### config.mk
export PLATFORM = asap7
export DESIGN_NAME = mem_arbiter
export DESIGN_NICKNAME = d
export VERILOG_FILES = /design/src/rtl/mem_arbiter.sv
export SDC_FILE = /design/constraint.sdc
export NUM_CORES = 1
export LEC_CHECK = 0
export ABC_AREA = 1
export BUFFER_PORTS_ARGS = -buffer_cell BUFx4_ASAP7_75t_R
export CORE_MARGIN = 1
export CORE_UTILIZATION = 33
export CORNER = TC
export DETAILED_ROUTE_END_ITERATION = 10
export PLACE_DENSITY = 0.9
export SYNTH_ARGS = -nofsm -noshare
export SYNTH_HDL_FRONTEND = slang
export SYNTH_SLANG_ARGS = --single-unit
export TNS_END_PERCENT = 1
### constraint.sdc
# times in ps, capacitances in fF
create_clock -name clk -period 260 [get_ports clk]
set_clock_uncertainty 5 [all_clocks]
set_input_delay 39 -clock clk [delete_from_list [all_inputs] [get_ports clk]]
set_output_delay 39 -clock clk [all_outputs]
set_load 1 [all_outputs]
### src/rtl/mem_arbiter.sv
// Two-port memory arbiter: instruction and data requesters share one memory port.
// At most one transaction is in flight; the response is routed back to the port that was granted.
module mem_arbiter #(
    parameter int unsigned RR_EN = 1
) (
    input  logic        clk,
    input  logic        res,

    input  logic        instr_req,
    input  logic [31:0] instr_adr,
    output logic        instr_gnt,
    output logic        instr_rvalid,
    output logic [31:0] instr_read,

    input  logic        data_req,
    input  logic [31:0] data_adr,
    input  logic        data_we,
    input  logic [3:0]  data_be,
    input  logic [31:0] data_wdata,
    output logic        data_gnt,
    output logic        data_rvalid,
    output logic [31:0] data_read,

    output logic        mem_req,
    output logic [31:0] mem_adr,
    output logic        mem_we,
    output logic [3:0]  mem_be,
    output logic [31:0] mem_wdata,
    input  logic        mem_gnt,
    input  logic        mem_rvalid,
    input  logic [31:0] mem_read
);

    typedef enum logic [0:0] {StIdle, StWait} state_e;

    state_e state_q, state_d;
    // Side encodings below: 1 = data port, 0 = instruction port.
    logic   owner_q, owner_d;
    logic   last_q, last_d;
    logic   lock_q, lock_d;
    logic   lock_side_q, lock_side_d;
    logic   pick;

    always_comb begin
        // A winner left waiting for mem_gnt keeps the bus while it still requests.
        if (lock_q && (lock_side_q ? data_req : instr_req)) begin
            pick = lock_side_q;
        end else if (instr_req && data_req) begin
            pick = (RR_EN != 0) ? ~last_q : 1'b1;
        end else begin
            pick = data_req;
        end
    end

    always_comb begin
        state_d      = state_q;
        owner_d      = owner_q;
        last_d       = last_q;
        lock_d       = lock_q;
        lock_side_d  = lock_side_q;
        instr_gnt    = 1'b0;
        instr_rvalid = 1'b0;
        instr_read   = '0;
        data_gnt     = 1'b0;
        data_rvalid  = 1'b0;
        data_read    = '0;
        mem_req      = 1'b0;
        mem_adr      = '0;
        mem_we       = 1'b0;
        mem_be       = '0;
        mem_wdata    = '0;

        case (state_q)
            StIdle: begin
                if (instr_req || data_req) begin
                    mem_req = 1'b1;
                    if (pick) begin
                        mem_adr   = data_adr;
                        mem_we    = data_we;
                        mem_be    = data_be;
                        mem_wdata = data_wdata;
                        data_gnt  = mem_gnt;
                    end else begin
                        mem_adr   = instr_adr;
                        mem_be    = 4'hF;
                        instr_gnt = mem_gnt;
                    end
                    if (mem_gnt) begin
                        state_d = StWait;
                        owner_d = pick;
                        last_d  = pick;
                        lock_d  = 1'b0;
                    end else begin
                        lock_d      = 1'b1;
                        lock_side_d = pick;
                    end
                end
            end
            StWait: begin
                if (mem_rvalid) begin
                    if (owner_q) begin
                        data_rvalid = 1'b1;
                        data_read   = mem_read;
                    end else begin
                        instr_rvalid = 1'b1;
                        instr_read   = mem_read;
                    end
                    state_d = StIdle;
                end
            end
            default: state_d = StIdle;
        endcase
    end

    always_ff @(posedge clk) begin
        if (res) begin
            state_q     <= StIdle;
            owner_q     <= 1'b0;
            last_q      <= 1'b1;
            lock_q      <= 1'b0;
            lock_side_q <= 1'b0;
        end else begin
            state_q     <= state_d;
            owner_q     <= owner_d;
            last_q      <= last_d;
            lock_q      <= lock_d;
            lock_side_q <= lock_side_d;
        end
    end

endmodule

* Word level (Yosys, flattened, before mapping)
Index checks and enable logic that the tools add are counted.
** Storage, ports and cells
- Output and inout port bits :: 138
- Input bits :: 139
- Register bits after elaboration :: 5
- Logic and storage cells :: 54
** Operators by class
- Mux-type cells :: 40
- Reductions and logical operators :: 6
- Bitwise logic cells :: 3
** Operator list (count)
- 32-bit two-way mux :: 12
- 1-bit two-way mux :: 24
- 4-bit two-way mux :: 3
- 3-bit AND reduction :: 2
- 1-bit NOT :: 3
- 1-bit logical AND :: 2
- 1-bit case mux with 2 select lines :: 1
- 2-bit AND reduction :: 1
- 1-bit logical OR :: 1

* Longest topological paths before layout
Gate-level depths: netlist of the first run.
- Word-level depth :: 6
- Depth in mapped cells :: 7
- Mapped depth without buffers :: 5

* Worst setup path after synthesis of the first run
No wires, ideal clock.
- Path kind :: reg-to-output
- Start :: register lock_q
- End :: output mem_adr[10]
- Data required time :: 216.0 ps
- Stages on the path, launching flop included :: 7
- Path slack :: 22.7 ps
- Arrival time :: 193.3 ps
- Buffers on the path :: 2
- Path through :: DFFHQNx1 AND2x2 OAI21x1 BUFx6f BUFx3 OAI21x1 NOR2x1
** Between the ends
- Cells in the longest elaborated chain, start to end :: 5
** RTL lines
- start: declaration :: line 40 : logic lock_q, lock_d;
- start signal: assignment :: line 126 : lock_q <= lock_d;
- 1-bit logical AND :: line 46 : if (lock_q && (lock_side_q ? data_req : instr_req)) begin
- 1-bit two-way mux :: line 46
- 32-bit two-way mux :: line 77 : if (pick) begin
- 32-bit two-way mux :: line 75 : if (instr_req || data_req) begin
- 32-bit two-way mux :: line 73 : case (state_q)
- end: declaration :: line 25 : output logic [31:0] mem_adr,
Every way passes these cells.

* Final worst setup path of the first run
- Start :: register lock_q
- End :: output mem_wdata[1]
** Between the ends
- Cells in the longest elaborated chain, start to end :: 5
** RTL lines
- 1-bit logical AND :: line 46
- 1-bit two-way mux :: line 46
- 32-bit two-way mux :: line 77
- 32-bit two-way mux :: line 75
- 32-bit two-way mux :: line 73
- end: declaration :: line 28 : output logic [31:0] mem_wdata,
Every way passes these cells.

==> results of run 1 <==
## stage by stage
stage / instance area (sq um) / setup TNS, ps / hold slack (ps) / power (mW) / instances
2_1_floorplan: 24.9 / 0 / 29.7 / 0.126 / 260
3_3_place_gp: 54.7 / 0 / 56.2 / 0.249 / 592
3_5_place_dp: 54.7 / 0 / 56.6 / 0.251 / 592
4_1_cts: 56.4 / -2932 / 17.1 / 0.284 / 602
5_1_grt: 56.6 / -4005 / 16.2 / 0.295 / 602
6_report: 56.6 / -3161 / 16.5 / 0.284 / 602
## power by group through the flow
stage	logic (mW)	registers, mW	clock network (mW)
global route	0.242	0.0273	0.0258
floorplan	0.0983	0.0278	0
CTS	0.232	0.0272	0.0248
global placement	0.221	0.0276	0
detailed placement	0.224	0.0277	0
finish	0.232	0.0271	0.0250
## registers in the layout (all words and copies together) (netlist names)
register,flops
last_q,1
lock_q,1
lock_side_q,1
owner_q,1
state_q,1
## worst max path at each step
stage | from | cells past startpoint | slack, ps | to
after detailed placement | lock_q | 6 | 2 | mem_adr[13]
after CTS | lock_q | 7 | -36 | mem_adr[0]
after global placement | lock_q | 5 | 6 | mem_wdata[15]
final | lock_q | 6 | -38 | mem_wdata[1]
after global routing | lock_q | 7 | -47 | mem_adr[0]
after floorplan | lock_q | 6 | 23 | mem_adr[10]
## kinds of logic after synthesis
group                  Yosys count  synth area share
AOI/OAI and AO/OA               46             0.215
buffers and inverters           35             0.116
and+or+nand+nor                174             0.611
DFF                              5            0.0585
## cell type report
cell class | instances | area (sq um) | area share
clock buffers | 4 | 0.292 | 0.00516
inverters | 11 | 0.539 | 0.00954
multi-input cells | 220 | 20.9 | 0.370
flip-flops and latches | 5 | 1.46 | 0.0258
well taps | 62 | 1.81 | 0.0320
repair buffers | 300 | 31.5 | 0.558
## repair_timing
| item | 4_1_cts | 5_1_grt |
|---|---|---|
| setup buffers | 3 | 0 |
| endpoints found under the setup margin | 137 | 138 |
| endpoints found under the hold margin | 0 | 0 |
| gates cloned | 3 | 0 |
| resized for setup | 19 | 6 |
| pin swaps | 1 | 1 |
## cell usage in the layout, fill, tap and decap left out, drive strengths merged
cell	instances
AOI211	1
BUF	304
DFFHQN	5
NAND2	2
AOI21	3
OA21	5
AND3	35
OAI21	37
INV	11
OR2	1
NOR2	69
AND2	67
## per-layer routing
metal,up-vias,track usage,wire (um)
M2,1585,0.216,332
M1,1386,-,-
M4,144,0.0786,207
M3,323,0.234,505
M7,-,0,0
M6,0,0,0
M5,0,0.0645,126
## worst register-to-register path, stage by stage, from the launching register on
cell and delay [ps]:
DFFHQNx1 66, OR2x2 32, AOI21x1 17, BUFx6f 24, BUFx6f 25, NAND2x1 13, BUFx3 20, NAND2x1 11
==> results summary, run 1 <==
The run finished, with violations left. The final reports fail on negative setup slack. The number of different library cells used by synthesis comes to 16. The launching point of the worst reg2reg path is lock_q.

The area added between synthesis and finish came out at 127%. The total overflow left after global routing is 0. The top achievable clock speed is 3360 MHz. Fill cells in the final layout number 408. Yosys attributes the largest share of cell area to NOR2x1 (24%), AND2x2 (24%), OAI21x1 (17%). The number of cells on the worst reg-to-reg path is 7. The fraction of layout instances using a drive strength above 1 came out at 0.707. The post-route core utilization came out at 0.782. The min-delay analysis places its worst path in the category input pin to flip-flop. The shortest clock period the worst path allows after layout came out at 298 ps.

The synthesized netlist cell count came out at 260. The kind of capture point of the worst setup path is an output pin. The clock passes through at most 2 buffers. The wire length after detailed routing came out at 1.17 mm. The slack of the critical path is -37.5 ps. The core region is 72.3 sq um. The signal on the critical path passes through OR2x2, AOI21x1, BUFx6f, BUFx6f, AND3x1, BUFx4. The worst setup path is launched from a flip-flop. Dividing the detail-routed wire length by the instance count gives 1.95 um. The initial utilization of the core area, before any placement, comes to 0.345. The worst ir drop on vdd came out at 0.00173 V. Clock tree synthesis inserted a total of 3 buffers. On the worst path, the slowest cell contributes a delay of 66 ps. Counting instances in the post-synthesis netlist gives the leading cell types as NOR2x1 (69), AND2x2 (67), OAI21x1 (37). The synthesized cell area is 24.9 sq um.

The prevailing post-synth register cell is DFFHQNx1. The cell-internal power is 0.182 mW. The instance count along the most critical hold path is 2.

The class of the most critical setup path is flip-flop to output pin. The die width came out at 10.7 um. In this run, synthesis produced a sequential element count of 5. The power density over the cells came out at 5030 nW/um^2.

The clock tree from TritonCTS is built. The maximum net fanout on the critical path came out at 16. The endpoint identified for the worst register-to-register timing path is last_q. The net count reported at finish came out at 680. The number of buffers and inverters on the critical path is 3. The max-capacitance violation count is 0. NOR2x1 takes more of the synthesized area than any other cell.

The total vias in the final route is 3,438. Detailed placement finished with a half-perimeter wire length of 1.03 mm. The startpoint of the most critical hold path is res. For the pin with the worst max-slew slack, the measured transition is 53.7 ps. Timing analysis after detailed placement gives a worst setup slack of 2.40 ps. The yosys synthesis warning count is 1. 277 I/O pins were placed. The post-CTS clock slew at the launch and capture registers of the worst setup and hold paths came out at 13 ps.

The number of nets handed over by synthesis was 399. The final number of max-transition violations was 0. Of the post-synthesis cell area, the dominant cell type holds 0.242. The number of global-route vias before repair was 3,446. The aggregate global-route resource usage is 0.121. Of the total power, combinational logic draws 0.817.

The post-synthesis sequential area ratio is 0.0585. The first TritonRoute pass finished after 3 iterations. The most common cell in the netlist is NOR2x1. The routed via count divided by cell count came out at 5.71.

The H-tree depth came out at 1. Setup repair after global routing could not meet its margin everywhere. The final weighted congestion of routability-driven global placement came out at 0.608. The final hold violation count came out at 0. The cell sitting at the root of the clock tree is a BUFx2.

The number of hold-repair buffers added at the cts stage came out at 0. The sequential fraction of design power came out at 0.095. Of all flip-flops after synthesis, the portion carrying an async set or reset was 0. By instance count, the cell type seen most on the critical path is BUFx6f.

In the finished design, the share of the clock period the worst path needs comes to 1.14. The tree built by TritonCTS fans out to 5 sinks. The switching component of the power came out at 0.102 mW. Setup violations remaining at the end of the flow were counted as 135.

The number of DRC markers after the initial detailed-route iteration is 112. The maximum number of pins on one net before global-route repair came out at 28. For this design the static power due to leakage is 69.5 nW. The port buffer count came out at 276. The cell family contributing the most delay on the critical path is buffers and inverters. The net switching fraction of the power came out at 0.360. The floorplan step set the die height to 10.7 um. The global-route wire length before repair came out at 1.74 mm. At the worst endpoint, the arrival time is 254 ps.

The cell with the largest stage delay on the worst path is DFFHQNx1. The worst slew margin relative to its limit is 0.832. The number of design rule violations left after detail routing came out at 0.

The internal reg-to-reg setup slack came out at 36 ps. The number of antenna diodes in the final layout is 0. The clock latency reported for the late side of the worst-skew pair came out at 36 ps.

The part of the total power dissipated in the clock network is 0.088. The synthesized area per cell came out at 0.0958 sq um. The number of nets with antenna violations after detailed routing came out at 0. The data required time at the worst endpoint is 216 ps. The placement row count came out at 31. For hold timing, the worst endpoint is lock_q. The area of the die is 114 sq um.
Power figures use the tool's default switching activity.
==> run 2: changes to the inputs <==
==> constraint.sdc (replaced) <==
# times in ps, capacitances in fF
create_clock -name clk -period 260 [get_ports clk]
set_clock_uncertainty 5 [all_clocks]
set_input_delay 52 -clock clk [delete_from_list [all_inputs] [get_ports clk]]
set_output_delay 52 -clock clk [all_outputs]
set_load 1 [all_outputs]
==> run 2 against run 1 <==
Worst setup slack worse by 13 ps. Critical endpoint is now mem_adr[16]. Total power up 5.7%. Hold slack improved by 13 ps. The run still ends with negative setup slack unresolved. Die area is the same. Clock-buffer cell count did not move.
==> results summary, run 2 (synthesized netlist as in run 1, its figures left out) <==
The antenna diode count is 0 (unchanged). The number of global-route vias before repair came out at 3,514 (+2.0%). The number of buffers on the longest clock path came out at 2 (unchanged). The count of fill cells added during filler insertion is 363 (-11%). The part of the total power dissipated in the clock network was 0.083 (-0.005). The placement row count is 31 (unchanged). The H-tree depth came out at 1 (unchanged).

The power density over the cells is 5150 nW/um^2 (+2.5%). The final number of max-transition violations came out at 0 (unchanged). The post-CTS clock slew at the launch and capture registers of the worst setup and hold paths came to 13 ps (about the same). The worst slew margin relative to its limit is 0.804 (-0.0280). The global-route wire length before repair is 1.78 mm (+2.5%). The multi-input logic area came out at 21.2 sq um (+1.5%). The worst ir drop on vdd is 0.00197 V (+14%). The final setup violation count is 137 (+1.5%). The final weighted congestion of routability-driven global placement is 0.575 (-5.4%). The clock latency reported for the late side of the worst-skew pair is 36 ps (about the same). The die width came out at 10.7 um (unchanged). The length of routed wiring on M2 came out at 345 um (+3.9%). The wire length per cell is 2.06 um (+5.7%). The cell-internal power came to 0.192 mW (+5.4%). The total number of clock tree sinks is 5 (unchanged).

The height of the die came out at 10.7 um (unchanged). The area of the die was 114 sq um (unchanged). Leaving out fill and tap cells, the most frequent cell in the layout is BUFx4.

The net count reported at finish is 688 (+1.2%). The signal arrival time at the worst endpoint came out at 253 ps (about the same). The top metal layer carrying routed signals is M5. The area of the core region is 72.3 sq um (unchanged). STA classifies the critical path startpoint as a flip-flop.

The starting utilization of the core area came out at 0.345 (unchanged). The data required time at the worst endpoint came to 203 ps (-13 ps). The port buffer count was 276 (unchanged). The maximum number of pins on one net before global-route repair is 28 (unchanged). STA classifies the critical path endpoint as an output pin. The worst hold margin is 29.7 ps (+13.3 ps). The routed via count divided by cell count is 5.83 (+2.1%). The final hold violation count is 0 (unchanged). The portion of the clock cycle consumed by the worst path in the final layout is 1.19 (+0.0491). The cell sitting at the root of the clock tree is a BUFx2.

The slack of the critical path came to -50.3 ps (-12.8 ps). The post-route core utilization came out at 0.807 (+0.0248). The max-capacitance violation count is 0 (unchanged). The placed wire-length estimate after detailed placement is 1.06 mm (+3.4%). The routed wire length on M4 came to 209 um (+0.97%). The sequential cell area came out at 1.46 sq um (unchanged). The top cell types in the final layout, fill and taps aside, are BUFx4 (264), AND2x2 (66), NOR2x1 (60). The number of detailed-routing iterations run before antenna repair is 4 (+1). The proportion of power drawn by combinational gates is 0.827 (+0.010). Setup repair after global routing could not meet its margin everywhere. The shortest clock period the worst path allows after layout is 310 ps (+12.8 ps). The detailed-routed wire length on M3 came out at 570 um (+13%).

The remaining global-route overflow came out at 0 (unchanged). The fraction of layout instances using a drive strength above 1 came out at 0.728 (+0.0207). The number of design rule violations left after detail routing was 0 (unchanged). The final reports fail on negative setup slack. The number of DRC markers after the initial detailed-route iteration was 39 (-65%).

The measured slew at the worst slew-check pin is 62.7 ps (+8.96 ps). The total power consumption of the routed design is 0.301 mW (+5.7%). The net switching fraction of the power was 0.362 (+0.00166). The number of nets with antenna violations after detailed routing is 0 (unchanged).

The I/O pin count is 277 (unchanged). The maximum net fanout on the critical path is 6 (-10). The number of CTS-inserted buffers came to 3 (unchanged). TritonCTS built the clock tree.

The instance area at placement came to 55.2 sq um (+0.96%). The wire length after detailed routing was 1.25 mm (+7.1%). The aggregate global-route resource usage is 0.125 (+0.00455).

The flow ran to the end, but the final reports show violations. Compared with the post-synthesis result, the final layout area differs by 134%. The number of hold-repair buffers added at the cts stage came out at 0 (unchanged). The total vias in the final route is 3,556 (+3.4%). The top achievable clock speed is 3220 MHz (-4.1%). The critical path in this run is classified as flip-flop to output pin. The number of non-filler instances in the completed layout came out at 610 (+1.3%). The total non-filler cell area in the finished layout came out at 58.3 sq um (+3.2%). The switching component of the power came to 0.109 mW (+6.2%). The sequential fraction of design power came out at 0.090 (-0.005). The class of the most critical hold timing path is input pin to flip-flop. The total instance count after detailed placement is 596 (+0.68%). The leakage power of the design came out at 71.9 nW (+3.4%).
[run 2: what timing repair did]
| item | in CTS | in global routing |
|---|---|---|
| setup endpoints to repair | 138 | 138 |
| setup buffers | 3 | 1 |
| resized for setup | 18 | 35 |
| pin swaps | 2 | 16 |
| cloned | 5 | 1 |
[run 2: power by group through the flow]
stage / Sequential, mW / Clock [mW] / Combinational (mW)
floorplan: 0.0278 / 0 / 0.0983
global placement: 0.0278 / 0 / 0.224
detailed placement: 0.0279 / 0 / 0.227
CTS: 0.0272 / 0.0253 / 0.236
global route: 0.0272 / 0.0262 / 0.258
finish: 0.0271 / 0.0250 / 0.249
[run 2: final timing paths]
path              cells after the start     endpoint  slack [ps]   start
setup / recovery                      8  mem_adr[16]         -50  lock_q
hold / removal                        2       lock_q          30     res
setup reg to reg                      8       last_q          36  lock_q
hold reg to reg                       3       last_q          73  last_q
[run 2: per-stage QoR]
step                TNS, ps  worst slack, ps
finish                -4673            -50.3
global route          -5867            -62.3
CTS                   -4639            -50.4
detailed placement    -1105            -19.3
global placement       -882            -14.9
floorplan                 0             9.70
[run 2: final cells by class]
type                    count  area share
repair buffers            308       0.566
multi-input cells         220       0.364
well taps                  62      0.0310
flip-flops and latches      5      0.0250
inverters                  11     0.00875
clock buffers               4     0.00500
[run 2: critical path: stages, from the launching register on]
cell      delay, ps
DFFHQNx1         60
BUFx3            27
AOI21x1          13
AOI21x1          15
BUFx6f           26
BUFx6f           23
NOR2x1           13
NOR2x1           13
BUFx4            27
[run 2: layer usage]
metal  vias to the layer above  global-route usage
M7                           -                   0
M6                           0                   0
M5                           0              0.0649
M4                         144              0.0765
M3                         336               0.254
M2                        1674               0.217
M1                        1402                   -
==> run 3: changes to the inputs <==
- SETUP_SLACK_MARGIN: unset -> 15.0
- SKIP_LAST_GASP: unset -> 1
==> run 3 against run 2 <==
The flow still finishes with violations (negative setup slack). Register-to-register slack about the same. Hold slack got worse by 0.12 ps. Clock-buffer cell count is the same. Clock power down 2%. Critical path depth fell by 2. Cell area decreased by 3.2%. Non-clock buffer count is 5 lower. Sequential power hardly changed. Routed wire length down 4.9%.
==> results summary, run 3 (synthesized netlist as in run 1, its figures left out) <==
The class of the most critical hold timing path is input pin to flip-flop. The detailed-routed wire length on M3 came out at 518 um (-9.1%). The internal reg-to-reg setup slack was 37 ps (about the same). The flow ran to the end, but the final reports show violations. The total vias in the final route is 3,454 (-2.9%). The instance count along the most critical hold path is 2 (unchanged). The final reports fail on negative setup slack.

STA classifies the critical path startpoint as a flip-flop. The aggregate global-route resource usage is 0.122 (-0.00321). The antenna diode count came out at 0 (unchanged). The measured slew at the worst slew-check pin came out at 46.4 ps (-16.3 ps). The endpoint identified for the worst register-to-register timing path is last_q. The portion of the clock cycle consumed by the worst path in the final layout is 1.19 (-0.00594). The root buffer cell is BUFx2.

The total number of clock tree sinks came out at 5 (unchanged). The number of detailed-routing iterations run before antenna repair is 4 (unchanged). The fraction of layout instances using a drive strength above 1 was 0.702 (-0.0264). The length of routed wiring on M2 was 352 um (+2.0%).

The worst setup path is captured at an output pin. The leakage power of the design came out at 68.8 nW (-4.3%). The top achievable clock speed was 3240 MHz (+0.50%). The shortest clock period the worst path allows after layout came out at 309 ps (-1.54 ps).

The area of the die was 114 sq um (unchanged). The path with the worst hold slack has its endpoint at lock_q. The placement row count came out at 31 (unchanged). The number of cells on the worst reg-to-reg path is 7 (-1).

The worst ir drop on vdd is 0.00175 V (-11%). The data required time at the worst endpoint came out at 203 ps (about the same). The power density over the cells is 5070 nW/um^2 (-1.5%). The class of the most critical setup path is flip-flop to output pin. The wire length after detailed routing is 1.19 mm (-4.9%).

The port buffer count is 276 (unchanged). The number of global-route vias before repair was 3,454 (-1.7%). Leaving out fill and tap cells, the most frequent cells in the layout are BUFx4 (276), NOR2x1 (69), AND2x2 (67).

The height of the die came out at 10.7 um (unchanged). The library cell used most frequently in the layout, excluding fill and tap cells, is BUFx4. The source of the critical timing path is lock_q. The max-capacitance violation count is 0 (unchanged). The post-CTS clock slew at the launch and capture registers of the worst setup and hold paths came to 12 ps (about the same). The routed via count divided by cell count came to 5.71 (-2.1%). The I/O pin count came to 277 (unchanged). The signal arrival time at the worst endpoint is 252 ps (-2 ps). The number of design rule violations left after detail routing is 0 (unchanged). The number of CTS-inserted buffers came out at 3 (unchanged). The starting utilization of the core area is 0.345 (unchanged). The number of nets with antenna violations after detailed routing came to 0 (unchanged).

The clock latency reported for the late side of the worst-skew pair is 35 ps (about the same). The startpoint identified for the worst register-to-register timing path is lock_q. The area of the core region came to 72.3 sq um (unchanged). The slack of the critical path came to -48.8 ps (+1.54 ps). The number of hold-repair buffers added at the cts stage is 0 (unchanged). The number of DRC markers after the initial detailed-route iteration came to 65 (+67%). The final weighted congestion of routability-driven global placement came out at 0.599 (+4.2%). The maximum number of pins on one net before global-route repair is 34 (+21%). The maximum net fanout on the critical path came out at 17 (+11).

The routed wire length on M4 came out at 179 um (-14%). The H-tree depth is 1 (unchanged). The wire length per cell is 1.97 um (-4.1%).

The placed wire-length estimate after detailed placement is 1.04 mm (-1.6%). The net count reported at finish is 683 (-0.73%). TritonCTS built the clock tree. The final setup violation count came out at 138 (+0.73%). The number of buffers on the longest clock path is 2 (unchanged). Setup repair after global routing could not meet its margin everywhere.

The worst slew margin relative to its limit is 0.855 (+0.0509). The final number of max-transition violations came to 0 (unchanged). The area added between synthesis and finish is 127%. The remaining global-route overflow came out at 0 (unchanged). The die width is 10.7 um (unchanged). The total power consumption of the routed design was 0.286 mW (-4.7%). The worst hold margin came to 29.6 ps (-0.119 ps). The worst hold path begins at res. The global-route wire length before repair came out at 1.76 mm (-1.1%). The final hold violation count is 0 (unchanged).
## run 3: cell count changes in the layout (fill, tap and decap cells not counted), moves of 2 or more
cell,previous run,this run
BUFx12f,5,3
NOR2x2,9,0
BUFx4f,9,1
BUFx4,264,276
AND3x1,33,35
NOR2x1,60,69
BUFx6f,17,11
AND3x2,2,0
## run 3: final cells by class
cell class / count / area [sq um]
Clock buffer: 4 / 0.292
Fill cell: 389 / 15.8
Sequential cell: 5 / 1.46
Multi-Input combinational cell: 220 / 20.6
Tap cell: 62 / 1.81
Inverter: 11 / 0.496
Timing Repair Buffer: 303 / 31.8
## run 3: worst max path at each step
stage                         end  slack [ps]  depth (start not counted)
finish                     mem_we         -49                          6
global route          mem_adr[29]         -59                          7
CTS                        mem_we         -49                          6
detailed placement     mem_adr[2]         -20                          8
global placement      mem_adr[22]         -16                          8
floorplan           mem_wdata[10]          13                          5
## run 3: critical path: stages (launching register included)
cell      delay (ps)
DFFHQNx1          65
OR2x2             32
AOI21x1           17
BUFx6f            25
BUFx12f           23
AND3x1            26
BUFx4             25
## run 3: layer usage
| metal | global-route usage | part of all wire |
|---|---|---|
| M7 | 0 | 0 |
| M6 | 0 | 0 |
| M5 | 0.0716 | 0.12 |
| M4 | 0.0653 | 0.15 |
| M3 | 0.235 | 0.43 |
| M2 | 0.227 | 0.30 |
## run 3: where the power goes
group / internal (mW) / switching, mW
Sequential: 0.0254 / 0.00182
Combinational: 0.143 / 0.0916
Clock: 0.0154 / 0.00910
Total: 0.184 / 0.102
## run 3: timing repair
item / 4_1_cts / 5_1_grt
setup buffers: 3 / 0
cloned: 3 / 0
setup endpoints to repair: 138 / 138
pin swaps: 2 / 1
gates resized for setup: 10 / 0
## run 3: stage by stage
step                       util  cells  instance area [sq um]  worst slack, ps  TNS [ps]
after detailed placement  0.762    595                   55.1            -20.2      -920
after global routing      0.781    605                   56.5            -59.0     -6355
final                     0.781    605                   56.5            -48.8     -4921
after CTS                 0.781    605                   56.5            -49.5     -5124
after floorplan               -    260                   25.0             13.4         0
after global placement    0.762    595                   55.1            -15.6      -851
